==> src/rtl/alu_rs_pkg.sv <==
// Shared widths, ALU opcode encodings and reservation-station entry layout
// used by the issue queue and the ALU functional unit.
package alu_rs_pkg;

    localparam int DEF_SIZE       = 32;
    localparam int DEF_REG_NUM    = 64;
    localparam int DEF_ALUOP_BITS = 3;
    localparam int DEF_ROB_ROWS   = 16;
    localparam int DEF_RS_ENTRIES = 8;
    localparam int DEF_WB_PORTS   = 2;

    localparam int RW = $clog2(DEF_REG_NUM);
    localparam int TW = $clog2(DEF_ROB_ROWS);

    localparam logic [DEF_ALUOP_BITS-1:0] ALU_ADD = 3'd0;
    localparam logic [DEF_ALUOP_BITS-1:0] ALU_SUB = 3'd1;
    localparam logic [DEF_ALUOP_BITS-1:0] ALU_AND = 3'd2;
    localparam logic [DEF_ALUOP_BITS-1:0] ALU_XOR = 3'd3;
    localparam logic [DEF_ALUOP_BITS-1:0] ALU_SRA = 3'd4;

    typedef struct packed {
        logic [DEF_ALUOP_BITS-1:0] aluop;
        logic [RW-1:0]             s1;
        logic                      r1;
        logic [RW-1:0]             s2;
        logic                      r2;
        logic                      use_imm;
        logic [DEF_SIZE-1:0]       imm;
        logic [RW-1:0]             dest;
        logic [TW-1:0]             robn;
    } rs_entry_t;

endpackage

==> src/rtl/rs_oldest_select.sv <==
// Age matrix over the queue slots; grants the single oldest eligible slot.
module rs_oldest_select
    import alu_rs_pkg::*;
#(
    parameter int RS_ENTRIES = DEF_RS_ENTRIES
) (
    input  logic                  clk,
    input  logic                  rst_n,
    input  logic                  i_flush,
    input  logic [RS_ENTRIES-1:0] i_alloc_oh,
    input  logic [RS_ENTRIES-1:0] i_valid,
    input  logic [RS_ENTRIES-1:0] i_elig,
    output logic [RS_ENTRIES-1:0] o_grant
);

    // r_older[i][j] set means slot i was allocated before slot j
    logic [RS_ENTRIES-1:0] r_older [RS_ENTRIES];
    logic [RS_ENTRIES-1:0] w_blocked;

    always_ff @(posedge clk) begin
        if (!rst_n || i_flush) begin
            for (int i = 0; i < RS_ENTRIES; i++) r_older[i] <= '0;
        end else begin
            for (int i = 0; i < RS_ENTRIES; i++) begin
                for (int j = 0; j < RS_ENTRIES; j++) begin
                    if (i_alloc_oh[i])
                        r_older[i][j] <= 1'b0;
                    else if (i_alloc_oh[j])
                        r_older[i][j] <= i_valid[i];
                end
            end
        end
    end

    // Stale bits from freed rows are harmless: only eligible rows can block
    always_comb begin
        w_blocked = '0;
        for (int i = 0; i < RS_ENTRIES; i++) begin
            for (int j = 0; j < RS_ENTRIES; j++) begin
                if (j != i && i_elig[j] && r_older[j][i]) w_blocked[i] = 1'b1;
            end
        end
        o_grant = i_elig & ~w_blocked;
    end

endmodule

==> src/rtl/alu_issue_queue.sv <==
// ALU reservation station: buffers dispatched ops, tracks operand readiness
// from writeback wakeups and issues the oldest ready op to the ALU each cycle.
module alu_issue_queue
    import alu_rs_pkg::*;
#(
    parameter int SIZE       = DEF_SIZE,
    parameter int REG_NUM    = DEF_REG_NUM,
    parameter int ALUOP_BITS = DEF_ALUOP_BITS,
    parameter int ROB_ROWS   = DEF_ROB_ROWS,
    parameter int RS_ENTRIES = DEF_RS_ENTRIES,
    parameter int WB_PORTS   = DEF_WB_PORTS
) (
    input  logic                                          clk,
    input  logic                                          rst_n,
    input  logic                                          flush,
    input  logic                                          disp_valid,
    output logic                                          disp_ready,
    input  logic [ALUOP_BITS-1:0]                         disp_aluop,
    input  logic [$clog2(REG_NUM)-1:0]                    disp_src_reg1,
    input  logic [$clog2(REG_NUM)-1:0]                    disp_src_reg2,
    input  logic                                          disp_src1_rdy,
    input  logic                                          disp_src2_rdy,
    input  logic                                          disp_use_imm,
    input  logic [SIZE-1:0]                               disp_imm,
    input  logic [$clog2(REG_NUM)-1:0]                    disp_dest_reg,
    input  logic [$clog2(ROB_ROWS)-1:0]                   disp_robn,
    input  logic [WB_PORTS-1:0]                           wb_valid,
    input  logic [WB_PORTS-1:0][$clog2(REG_NUM)-1:0]      wb_reg,
    input  logic                                          fu_ready,
    output logic [ALUOP_BITS-1:0]                         ALUOp,
    output logic [$clog2(REG_NUM)-1:0]                    src_reg1,
    output logic [$clog2(REG_NUM)-1:0]                    src_reg2,
    output logic                                          use_imm,
    output logic [SIZE-1:0]                               imm,
    output logic [$clog2(REG_NUM)-1:0]                    dest_reg1,
    output logic                                          issue,
    output logic [$clog2(ROB_ROWS)-1:0]                   in_robn,
    output logic [$clog2(RS_ENTRIES+1)-1:0]               count
);

    localparam int IW = $clog2(RS_ENTRIES);
    localparam int CW = $clog2(RS_ENTRIES + 1);

    rs_entry_t             r_ent [RS_ENTRIES];
    logic [RS_ENTRIES-1:0] r_valid;
    logic [CW-1:0]         r_count;
    logic                  r_issue;
    logic [ALUOP_BITS-1:0] r_aluop;
    logic [RW-1:0]         r_src1, r_src2, r_dest;
    logic                  r_use_imm;
    logic [SIZE-1:0]       r_imm;
    logic [TW-1:0]         r_robn;

    logic [RS_ENTRIES-1:0] w_wake1, w_wake2, w_elig, w_grant, w_alloc_oh;
    logic                  w_dwake1, w_dwake2, w_do_disp, w_do_issue;
    logic [IW-1:0]         w_free_idx, w_sel_idx;
    rs_entry_t             w_new;

    // Same-cycle writeback matches, used both for bypass eligibility and capture
    always_comb begin
        w_wake1  = '0;
        w_wake2  = '0;
        w_dwake1 = 1'b0;
        w_dwake2 = 1'b0;
        for (int p = 0; p < WB_PORTS; p++) begin
            if (wb_valid[p]) begin
                for (int i = 0; i < RS_ENTRIES; i++) begin
                    if (r_ent[i].s1 == wb_reg[p]) w_wake1[i] = 1'b1;
                    if (r_ent[i].s2 == wb_reg[p]) w_wake2[i] = 1'b1;
                end
                if (disp_src_reg1 == wb_reg[p]) w_dwake1 = 1'b1;
                if (disp_src_reg2 == wb_reg[p]) w_dwake2 = 1'b1;
            end
        end
    end

    always_comb begin
        w_free_idx = '0;
        for (int i = RS_ENTRIES - 1; i >= 0; i--)
            if (!r_valid[i]) w_free_idx = IW'(i);
        w_sel_idx = '0;
        for (int i = 0; i < RS_ENTRIES; i++)
            if (w_grant[i]) w_sel_idx = IW'(i);
        for (int i = 0; i < RS_ENTRIES; i++)
            w_elig[i] = r_valid[i] && (r_ent[i].r1 || w_wake1[i])
                        && (r_ent[i].r2 || w_wake2[i]) && fu_ready;
    end

    assign disp_ready = ~&r_valid;
    assign w_do_disp  = disp_valid && disp_ready && !flush;
    assign w_do_issue = |w_grant && !flush;
    assign w_alloc_oh = w_do_disp ? (RS_ENTRIES'(1) << w_free_idx) : '0;

    always_comb begin
        w_new.aluop   = disp_aluop;
        w_new.s1      = disp_src_reg1;
        w_new.r1      = disp_src1_rdy || w_dwake1;
        w_new.s2      = disp_src_reg2;
        w_new.r2      = disp_use_imm || disp_src2_rdy || w_dwake2;
        w_new.use_imm = disp_use_imm;
        w_new.imm     = disp_imm;
        w_new.dest    = disp_dest_reg;
        w_new.robn    = disp_robn;
    end

    rs_oldest_select #(.RS_ENTRIES(RS_ENTRIES)) u_select (
        .clk        (clk),
        .rst_n      (rst_n),
        .i_flush    (flush),
        .i_alloc_oh (w_alloc_oh),
        .i_valid    (r_valid),
        .i_elig     (w_elig),
        .o_grant    (w_grant)
    );

    // Payload storage; validity lives in r_valid so no reset is needed here
    always_ff @(posedge clk) begin
        for (int i = 0; i < RS_ENTRIES; i++) begin
            if (w_wake1[i]) r_ent[i].r1 <= 1'b1;
            if (w_wake2[i]) r_ent[i].r2 <= 1'b1;
        end
        if (w_do_disp) r_ent[w_free_idx] <= w_new;
    end

    always_ff @(posedge clk) begin
        if (!rst_n) begin
            r_valid   <= '0;
            r_count   <= '0;
            r_issue   <= 1'b0;
            r_aluop   <= '0;
            r_src1    <= '0;
            r_src2    <= '0;
            r_use_imm <= 1'b0;
            r_imm     <= '0;
            r_dest    <= '0;
            r_robn    <= '0;
        end else if (flush) begin
            r_valid <= '0;
            r_count <= '0;
            r_issue <= 1'b0;
        end else begin
            r_issue <= w_do_issue;
            if (w_do_issue) begin
                r_valid[w_sel_idx] <= 1'b0;
                r_aluop   <= r_ent[w_sel_idx].aluop;
                r_src1    <= r_ent[w_sel_idx].s1;
                r_src2    <= r_ent[w_sel_idx].s2;
                r_use_imm <= r_ent[w_sel_idx].use_imm;
                r_imm     <= r_ent[w_sel_idx].imm;
                r_dest    <= r_ent[w_sel_idx].dest;
                r_robn    <= r_ent[w_sel_idx].robn;
            end
            if (w_do_disp) r_valid[w_free_idx] <= 1'b1;
            r_count <= r_count + CW'(w_do_disp) - CW'(w_do_issue);
        end
    end

    assign issue     = r_issue;
    assign ALUOp     = r_aluop;
    assign src_reg1  = r_src1;
    assign src_reg2  = r_src2;
    assign use_imm   = r_use_imm;
    assign imm       = r_imm;
    assign dest_reg1 = r_dest;
    assign in_robn   = r_robn;
    assign count     = r_count;

endmodule

==> config.mk <==
export PLATFORM = asap7
export DESIGN_NAME = alu_issue_queue
export DESIGN_NICKNAME = d
export VERILOG_FILES = /design/src/rtl/alu_rs_pkg.sv /design/src/rtl/rs_oldest_select.sv /design/src/rtl/alu_issue_queue.sv
export SDC_FILE = /design/constraint.sdc
export NUM_CORES = 1
export LEC_CHECK = 0
export BUFFER_PORTS_ARGS = -buffer_cell BUFx2_ASAP7_75t_R
export CAP_MARGIN = 20
export CORE_UTILIZATION = 65
export CORNER = TC
export CTS_CLUSTER_DIAMETER = 20
export DETAILED_ROUTE_END_ITERATION = 16
export PLACE_DENSITY = 0.82
export RECOVER_POWER = 100
export SLEW_MARGIN = 10
export SYNTH_ARGS = -nofsm -noshare
export SYNTH_HDL_FRONTEND = slang
export SYNTH_SLANG_ARGS = --single-unit
==> constraint.sdc <==
# times in ps, capacitances in fF
create_clock -name clk -period 1392 [get_ports clk]
set_input_delay 69.6 -clock clk [delete_from_list [all_inputs] [get_ports clk]]
set_output_delay 69.6 -clock clk [all_outputs]
set_load 1 [all_outputs]
# ---- Word level (Yosys, flattened, before mapping)
# Memory sizes are Yosys's and may differ from the RTL's. A register that Yosys moved wholly into a read port is not among the register bits.
# Index checks and enable logic that the tools add are counted.
dict set report op_classes {
  add_sub_neg 2
  n_lt_le_gt_ge 4
  n_eq_ne 36
  n_shift 1
  n_mux 472
  bitwise_logic 127
  reduce_logical 113
}
# operator count
set ops {}
lappend ops {{2-to-1 mux 1 bit} 447}
lappend ops {{equality test 6 bit} 36}
lappend ops {{OR 1 bit} 120}
lappend ops {{logical AND 1 bit} 85}
lappend ops {{2-to-1 mux 8 bit} 9}
lappend ops {{2-to-1 mux 3 bit} 14}
lappend ops {{logical OR 1 bit} 20}
lappend ops {{AND 8 bit} 2}
lappend ops {{inverter 8 bit} 2}
lappend ops {{< comparator 3 x 4 -> 1 bit, second input constant} 2}
lappend ops {{OR 8 bit} 1}
lappend ops {{AND reduction 8 bit} 1}
lappend ops {{OR reduction 8 bit} 1}
lappend ops {{left shift 1 x 3 -> 8 bit, first input constant} 1}
lappend ops {{demux 1 bit (select 3 bit)} 2}
lappend ops {{greater-or-equal comparator 3 x 1 -> 1 bit, second input constant} 2}
lappend ops {{adder 4 x 1 -> 4 bit} 1}
lappend ops {{logical NOT 1 bit} 4}
lappend ops {{subtractor 4 x 1 -> 4 bit} 1}
lappend ops {{inverter 1 bit} 2}
lappend ops {{AND reduction 2 bit} 1}
lappend ops {{OR reduction 2 bit} 1}
dict set report totals {
  register_bits 13
  ramBits 544
  in_bits 79
  word_cells 760
  n_memories 2
}
# name depth word_bits rd rd_clocked_by_memory_dff wr line
set memory_table {}
lappend memory_table {r_ent 8 60 9 1 9 alu_issue_queue.sv:44} ;# rs_entry_t r_ent [RS_ENTRIES];
lappend memory_table {u_select.r_older 8 8 8 0 8 rs_oldest_select.sv:17} ;# logic [RS_ENTRIES-1:0] r_older [RS_ENTRIES];

# ---- Depth between registers and ports, before layout
# An unclocked memory read counts as a cell.
dict set report logic_depth {
  depth_word 38
  depth_mapped 19
}

# ---- Modules after synthesis
# A second synthesis with hierarchy kept.
dict set report unflattened {
  cells_unflattened 3529
  hier_area_um2 472.625
}
# module n_inst cells_per_inst area_each_um2 seq_area_each_um2
set by_module_without_submodules {}
lappend by_module_without_submodules {alu_issue_queue 1 3233 434.324 160.672}
lappend by_module_without_submodules {rs_oldest_select 1 296 38.302 16.330}

# ---- Worst setup path after synthesis
# Ideal clock, no wire load.
dict set report synth_timing {
  path_type {input port to flip-flop}
  startpoint {input wb_reg[8] (netlist bit)}
  endpoint {register r_count[2] (netlist: count[2])}
  setup_ps 17.0
  arrival_time_ps 588.5
  required_time_ps 1375.0
  slack_ps 786.4
  stages 17
  n_path_buf 3
  cell_sequence {BUFx3 XNOR2x2 OR4x1 OA21x2 AO221x1 BUFx3 OA22x2 OA211x2 AOI22x1 AND5x2 NOR2x1 BUFx2 AND2x2 FAx1 XNOR2x2 XNOR2x2 AND2x2}
}
dict set report synth_via {
  elab_chain_len 20
  word_cells_on_any_way 191
}
# item line
set synth_lines {}
lappend synth_lines {{from (decl)} alu_issue_queue.sv:28} ;# input logic [WB_PORTS-1:0][$clog2(REG_NUM)-1:0] wb_reg,
lappend synth_lines {{equality test 6 bit} alu_issue_queue.sv:68} ;# if (r_ent[i].s1 == wb_reg[p]) w_wake1[i] = 1'b1;
lappend synth_lines {{2-to-1 mux 1 bit} alu_issue_queue.sv:68}
lappend synth_lines {{2-to-1 mux 8 bit} alu_issue_queue.sv:66} ;# if (wb_valid[p]) begin
lappend synth_lines {{logical OR 1 bit} alu_issue_queue.sv:85} ;# w_elig[i] = r_valid[i] && (r_ent[i].r1 || w_wake1[i])
lappend synth_lines {{logical AND 1 bit} alu_issue_queue.sv:85}
lappend synth_lines {{logical AND 1 bit (2 in a row)} alu_issue_queue.sv:86} ;# && (r_ent[i].r2 || w_wake2[i]) && fu_ready;
lappend synth_lines {{logical AND 1 bit} rs_oldest_select.sv:40} ;# if (j != i && i_elig[j] && r_older[j][i]) w_blocked[i] = 1'b1;
lappend synth_lines {{2-to-1 mux 1 bit (7 in a row)} rs_oldest_select.sv:40}
lappend synth_lines {{inverter 8 bit} rs_oldest_select.sv:43} ;# o_grant = i_elig & ~w_blocked;
lappend synth_lines {{AND 8 bit (*)} rs_oldest_select.sv:43}
lappend synth_lines {{OR reduction 8 bit (*)} alu_issue_queue.sv:91} ;# assign w_do_issue = |w_grant && !flush;
lappend synth_lines {{logical AND 1 bit (*)} alu_issue_queue.sv:91}
lappend synth_lines {{subtractor 4 x 1 -> 4 bit (*)} alu_issue_queue.sv:154} ;# r_count <= r_count + CW'(w_do_disp) - CW'(w_do_issue);
lappend synth_lines {{to (signal assigned)} alu_issue_queue.sv:154}
lappend synth_lines {{to (decl)} alu_issue_queue.sv:46} ;# logic [CW-1:0] r_count;
# Every way passes the cells marked *; elsewhere a longest branch is shown, timed or not.
# A chain may end at the register's enable or synchronous reset.

==> metrics.md <==
| Metric | Value |
|---|---|
| Run status | `complete, but fails checks` |
| Failing checks | `capacitance limit, slew limit` |
| Area taken by multi-input logic gates | `242 um2` |
| Antenna cells | `0` |
| Worst reg-to-reg path cell count | `13` |
| Post-synthesis register bit count | `607` |
| Power Density | `2410 mW/mm2` |
| Largest clock skew in the final design | `10.7 ps` |
| Fraction of synthesis flops using an asynchronous set or reset pin | `0%` |
| Final worst-path cycle share | `67.7%` |
| Cell Area, Synth | `449 um2` |
| Wire length on M4 | `1360 um` |
| Share of post-route cells with drive strength above 1 | `20.0%` |
| Peak supply drop | `1.40 mV` |
| Worst Setup End Kind | `flop` |
| Number of library cell types mapped by synthesis | `38` |
| Most frequent cells in the layout | `607 x DFFHQNx1, 553 x AO21x1, 510 x NOR2x1, 270 x AND3x1, 163 x BUFx2` |
| Gate count after technology mapping | `3360` |
| Final Hold Fails | `0` |
| Crit Reg-Reg Endpoint | `imm[14]` |
| Top Ports | `143` |
| Postcts setup bufs | `0` |
| Number of nets produced by synthesis | `3440` |
| Total die area | `799 um2` |
| Final TNS setup | `0 ps` |
| Number of H-tree levels | `2` |
| Max-cap check violation count | `4` |
| CP max FO | `117` |
| Leak | `410 nW` |
| WL/cell | `2.87 um` |
| Iteration count of the initial detailed-routing pass | `7` |
| DP Wirelength | `5920 um` |
| Top_reg_cell synth | `DFFHQNx1` |
| Clock insertion delay at the later pin of the skew report | `95 ps` |
| Most common library cell in the layout ignoring fill and taps | `DFFHQNx1` |
| FMAX | `1.06 GHz` |
| Adder-Cell Fraction of Synth Area | `0.0455%` |
| Fraction of the mapped netlist area in simple logic gates | `26.7%` |
| Total core area | `687 um2` |
| Gates resized, CTS repair | `0` |
| IO buf count | `142` |
| ANT nets after route | `0` |
| Worst setup endpoint | `imm[14]` |
| Effective utilization at floorplan | `65.3%` |
| Cell at the root of the clock tree | `BUFx8` |
| Number of DRC markers after the initial detailed-route iteration | `872` |
| Register-to-register setup slack | `449 ps` |
| Routed wire length | `10100 um` |
| Type of origin of the critical path | `flop` |
| Setup Crit Path Kind | `reg2reg` |
| Sequential-to-total area share from yosys stat | `39.4%` |
| Final nets | `3342` |
| Minimum clock period | `943 ps` |
| Wire length the detailed router placed on M2 | `3500 um` |
| Residual DRC count | `0` |
| Required time of the critical path | `1474 ps` |
| Average footprint of a synthesized cell | `0.134 um2` |
| Number of vias per cell after detailed routing | `8.71` |
| Storage element area | `177 um2` |
| Number of sinks handled by clock tree synthesis | `607` |
| Global route overflow | `0` |
| Total vias in the final route | `30.7k` |
| CTS clock-pin slew for the worst setup and hold paths | `23 ps` |
| Normalized max-slew margin | `-82.3%` |
| Largest net degree at the start of global routing | `149` |
| Total global routing track utilization | `14.8%` |
| CTS Buf Count | `34` |
| Row cnt | `97` |
| Final estimated routing congestion in global placement | `0.642` |
| Tightest Pin Transition | `583 ps` |
| FF-to-FF Start | `r_ent[0][48]` |
| CTS tree | `done` |
| Via count of the first global-routing pass | `28.6k` |
| Count of fill cells added during filler insertion | `3338` |
| Finish-stage setup viols | `0` |
| Launching element of the worst setup path | `r_ent[0][48]` |
| Unrepaired setup endpoints after global routing | `no` |
| Final core utilization | `66.9%` |
| Synthesized-area fraction occupied by ao, oa, aoi and oai cells | `19.6%` |
| Wire length of the first global-routing pass | `15300 um` |
| Final count of pins violating max slew | `741` |
| Endpoint arrival time on the critical path | `1025 ps` |
| Area added between synthesis and finish | `2.52%` |
| Highest signal layer in the routed design | `M6` |
| Die width | `28.3 um` |
| Yosys warnings | `1` |
| CTS max path bufs | `3` |
| Worst min-delay path class | `in2reg` |
| Dominant combinational cell family by area after synthesis | `simple AND/OR/NAND/NOR gates` |
| M3 wire len | `4990 um` |
| Floorplan die height | `28.3 um` |
| Post-synthesis xor/xnor area fraction | `7.68%` |
## cells by family (layout without fill, tap and decap cells)
family / count (synthesis) / count (layout)
simple gates: 1280 / 1280
buf+inv: 415 / 343
compound gates: 843 / 843
xor+xnor: 214 / 214
fa+ha+maj: 1 / 1
flops: 607 / 607
## report_power, final
part | switching [W] | total (W) | internal (W)
Combinational | 0.0000518 | 0.000124 | 0.0000718
Sequential | 0.0000223 | 0.000579 | 0.000557
Clock | 0.000189 | 0.000407 | 0.000218
## sequential cells by signal, indices dropped and copies added (netlist names), 3 cells and up
| name | count |
|---|---|
| in_robn | 4 |
| imm | 32 |
| count | 4 |
| dest_reg1 | 6 |
| ALUOp | 3 |
| r_valid | 8 |
| u_select.r_older | 56 |
| src_reg1 | 6 |
| src_reg2 | 6 |
| r_ent | 480 |
## routing by layer
| metal | vias up | global-route usage [%] |
|---|---|---|
| M1 | 11300 | - |
| M3 | 2358 | 31.2 |
| M4 | 245 | 3.36 |
| M2 | 16800 | 34.5 |
| M6 | 0 | 0 |
| M7 | - | 0 |
| M5 | 2 | 2.72 |
## Yosys cell counts, types with 2 or more instances
master	number	area, um2
AND2x2	96	8.40
AND3x1	270	23.6
AND4x1	105	10.7
AO21x1	554	48.5
AO221x1	17	2.48
AOI211x1	94	16.4
AOI21x1	12	1.40
AOI221x1	2	0.408
AOI22x1	5	0.729
BUFx2	245	17.9
BUFx3	31	2.71
BUFx4f	8	0.933
BUFx6f	21	3.06
DFFHQNx1	607	177
INVx1	110	4.81
NAND2x1	27	2.36
NAND3x1	61	9.78
NOR2x1	510	44.6
OA211x2	7	0.816
OA21x2	84	8.57
OA22x2	9	1.31
OAI21x1	49	5.72
OAI22x1	7	1.02
OR2x2	18	1.57
OR3x1	97	8.49
OR4x1	91	9.29
XNOR2x1	9	1.57
XNOR2x2	85	13.6
XOR2x2	120	19.2
## cell type report
| class | instances | share of cell area, % |
|---|---|---|
| timing repair buffer | 171 | 2.81 |
| tap | 243 | 1.54 |
| inverter | 110 | 1.05 |
| clock inverter | 11 | 0.422 |
| sequential | 607 | 38.5 |
| clock buffer | 51 | 3.06 |
| multi-input combinational | 2338 | 52.6 |
## worst min-delay path by stage
stage | startpoint | slack (ps) | endpoint | cells after the start
after floorplan | u_select.r_older[0][17] | 59 | u_select.r_older[0][17] | 1
after global placement | u_select.r_older[0][17] | 62 | u_select.r_older[0][17] | 1
after detailed placement | u_select.r_older[0][17] | 62 | u_select.r_older[0][17] | 1
after CTS | disp_dest_reg[2] | 4 | r_ent[2][6] | 2
after global routing | disp_robn[1] | 2 | r_ent[1][1] | 2
final | disp_imm[12] | 6 | r_ent[1][22] | 2
## what timing repair did
action                     4_1_cts  5_1_grt
hold endpoints to repair         1        0
hold buffers                     1        0
setup endpoints to repair        0        0
## worst max-delay path, cell delays in order (launching register included)
cell and delay, ps:
DFFHQNx1 69, XNOR2x2 42, OR4x1 39, OR4x1 42
AO221x1 56, OA22x2 38, OA211x2 40, AND2x2 21
AO221x1 117, NAND2x2 44, BUFx2 233, AOI211x1 98
OAI21x1 35, NAND3x1 15
## through the flow
step	area, um2	std cells	power (W)	hold slack [ps]	worst slack [ps]
3_3_place_gp	445	3468	0.000716	62.1	595
2_1_floorplan	449	3360	0.000701	58.9	786
4_1_cts	461	3531	0.00111	3.86	657
6_report	460	3531	0.00111	5.80	449
5_1_grt	460	3531	0.00113	2.26	432
3_5_place_dp	445	3468	0.000719	61.6	588
No activity file was read; power rests on OpenSTA's default activity.
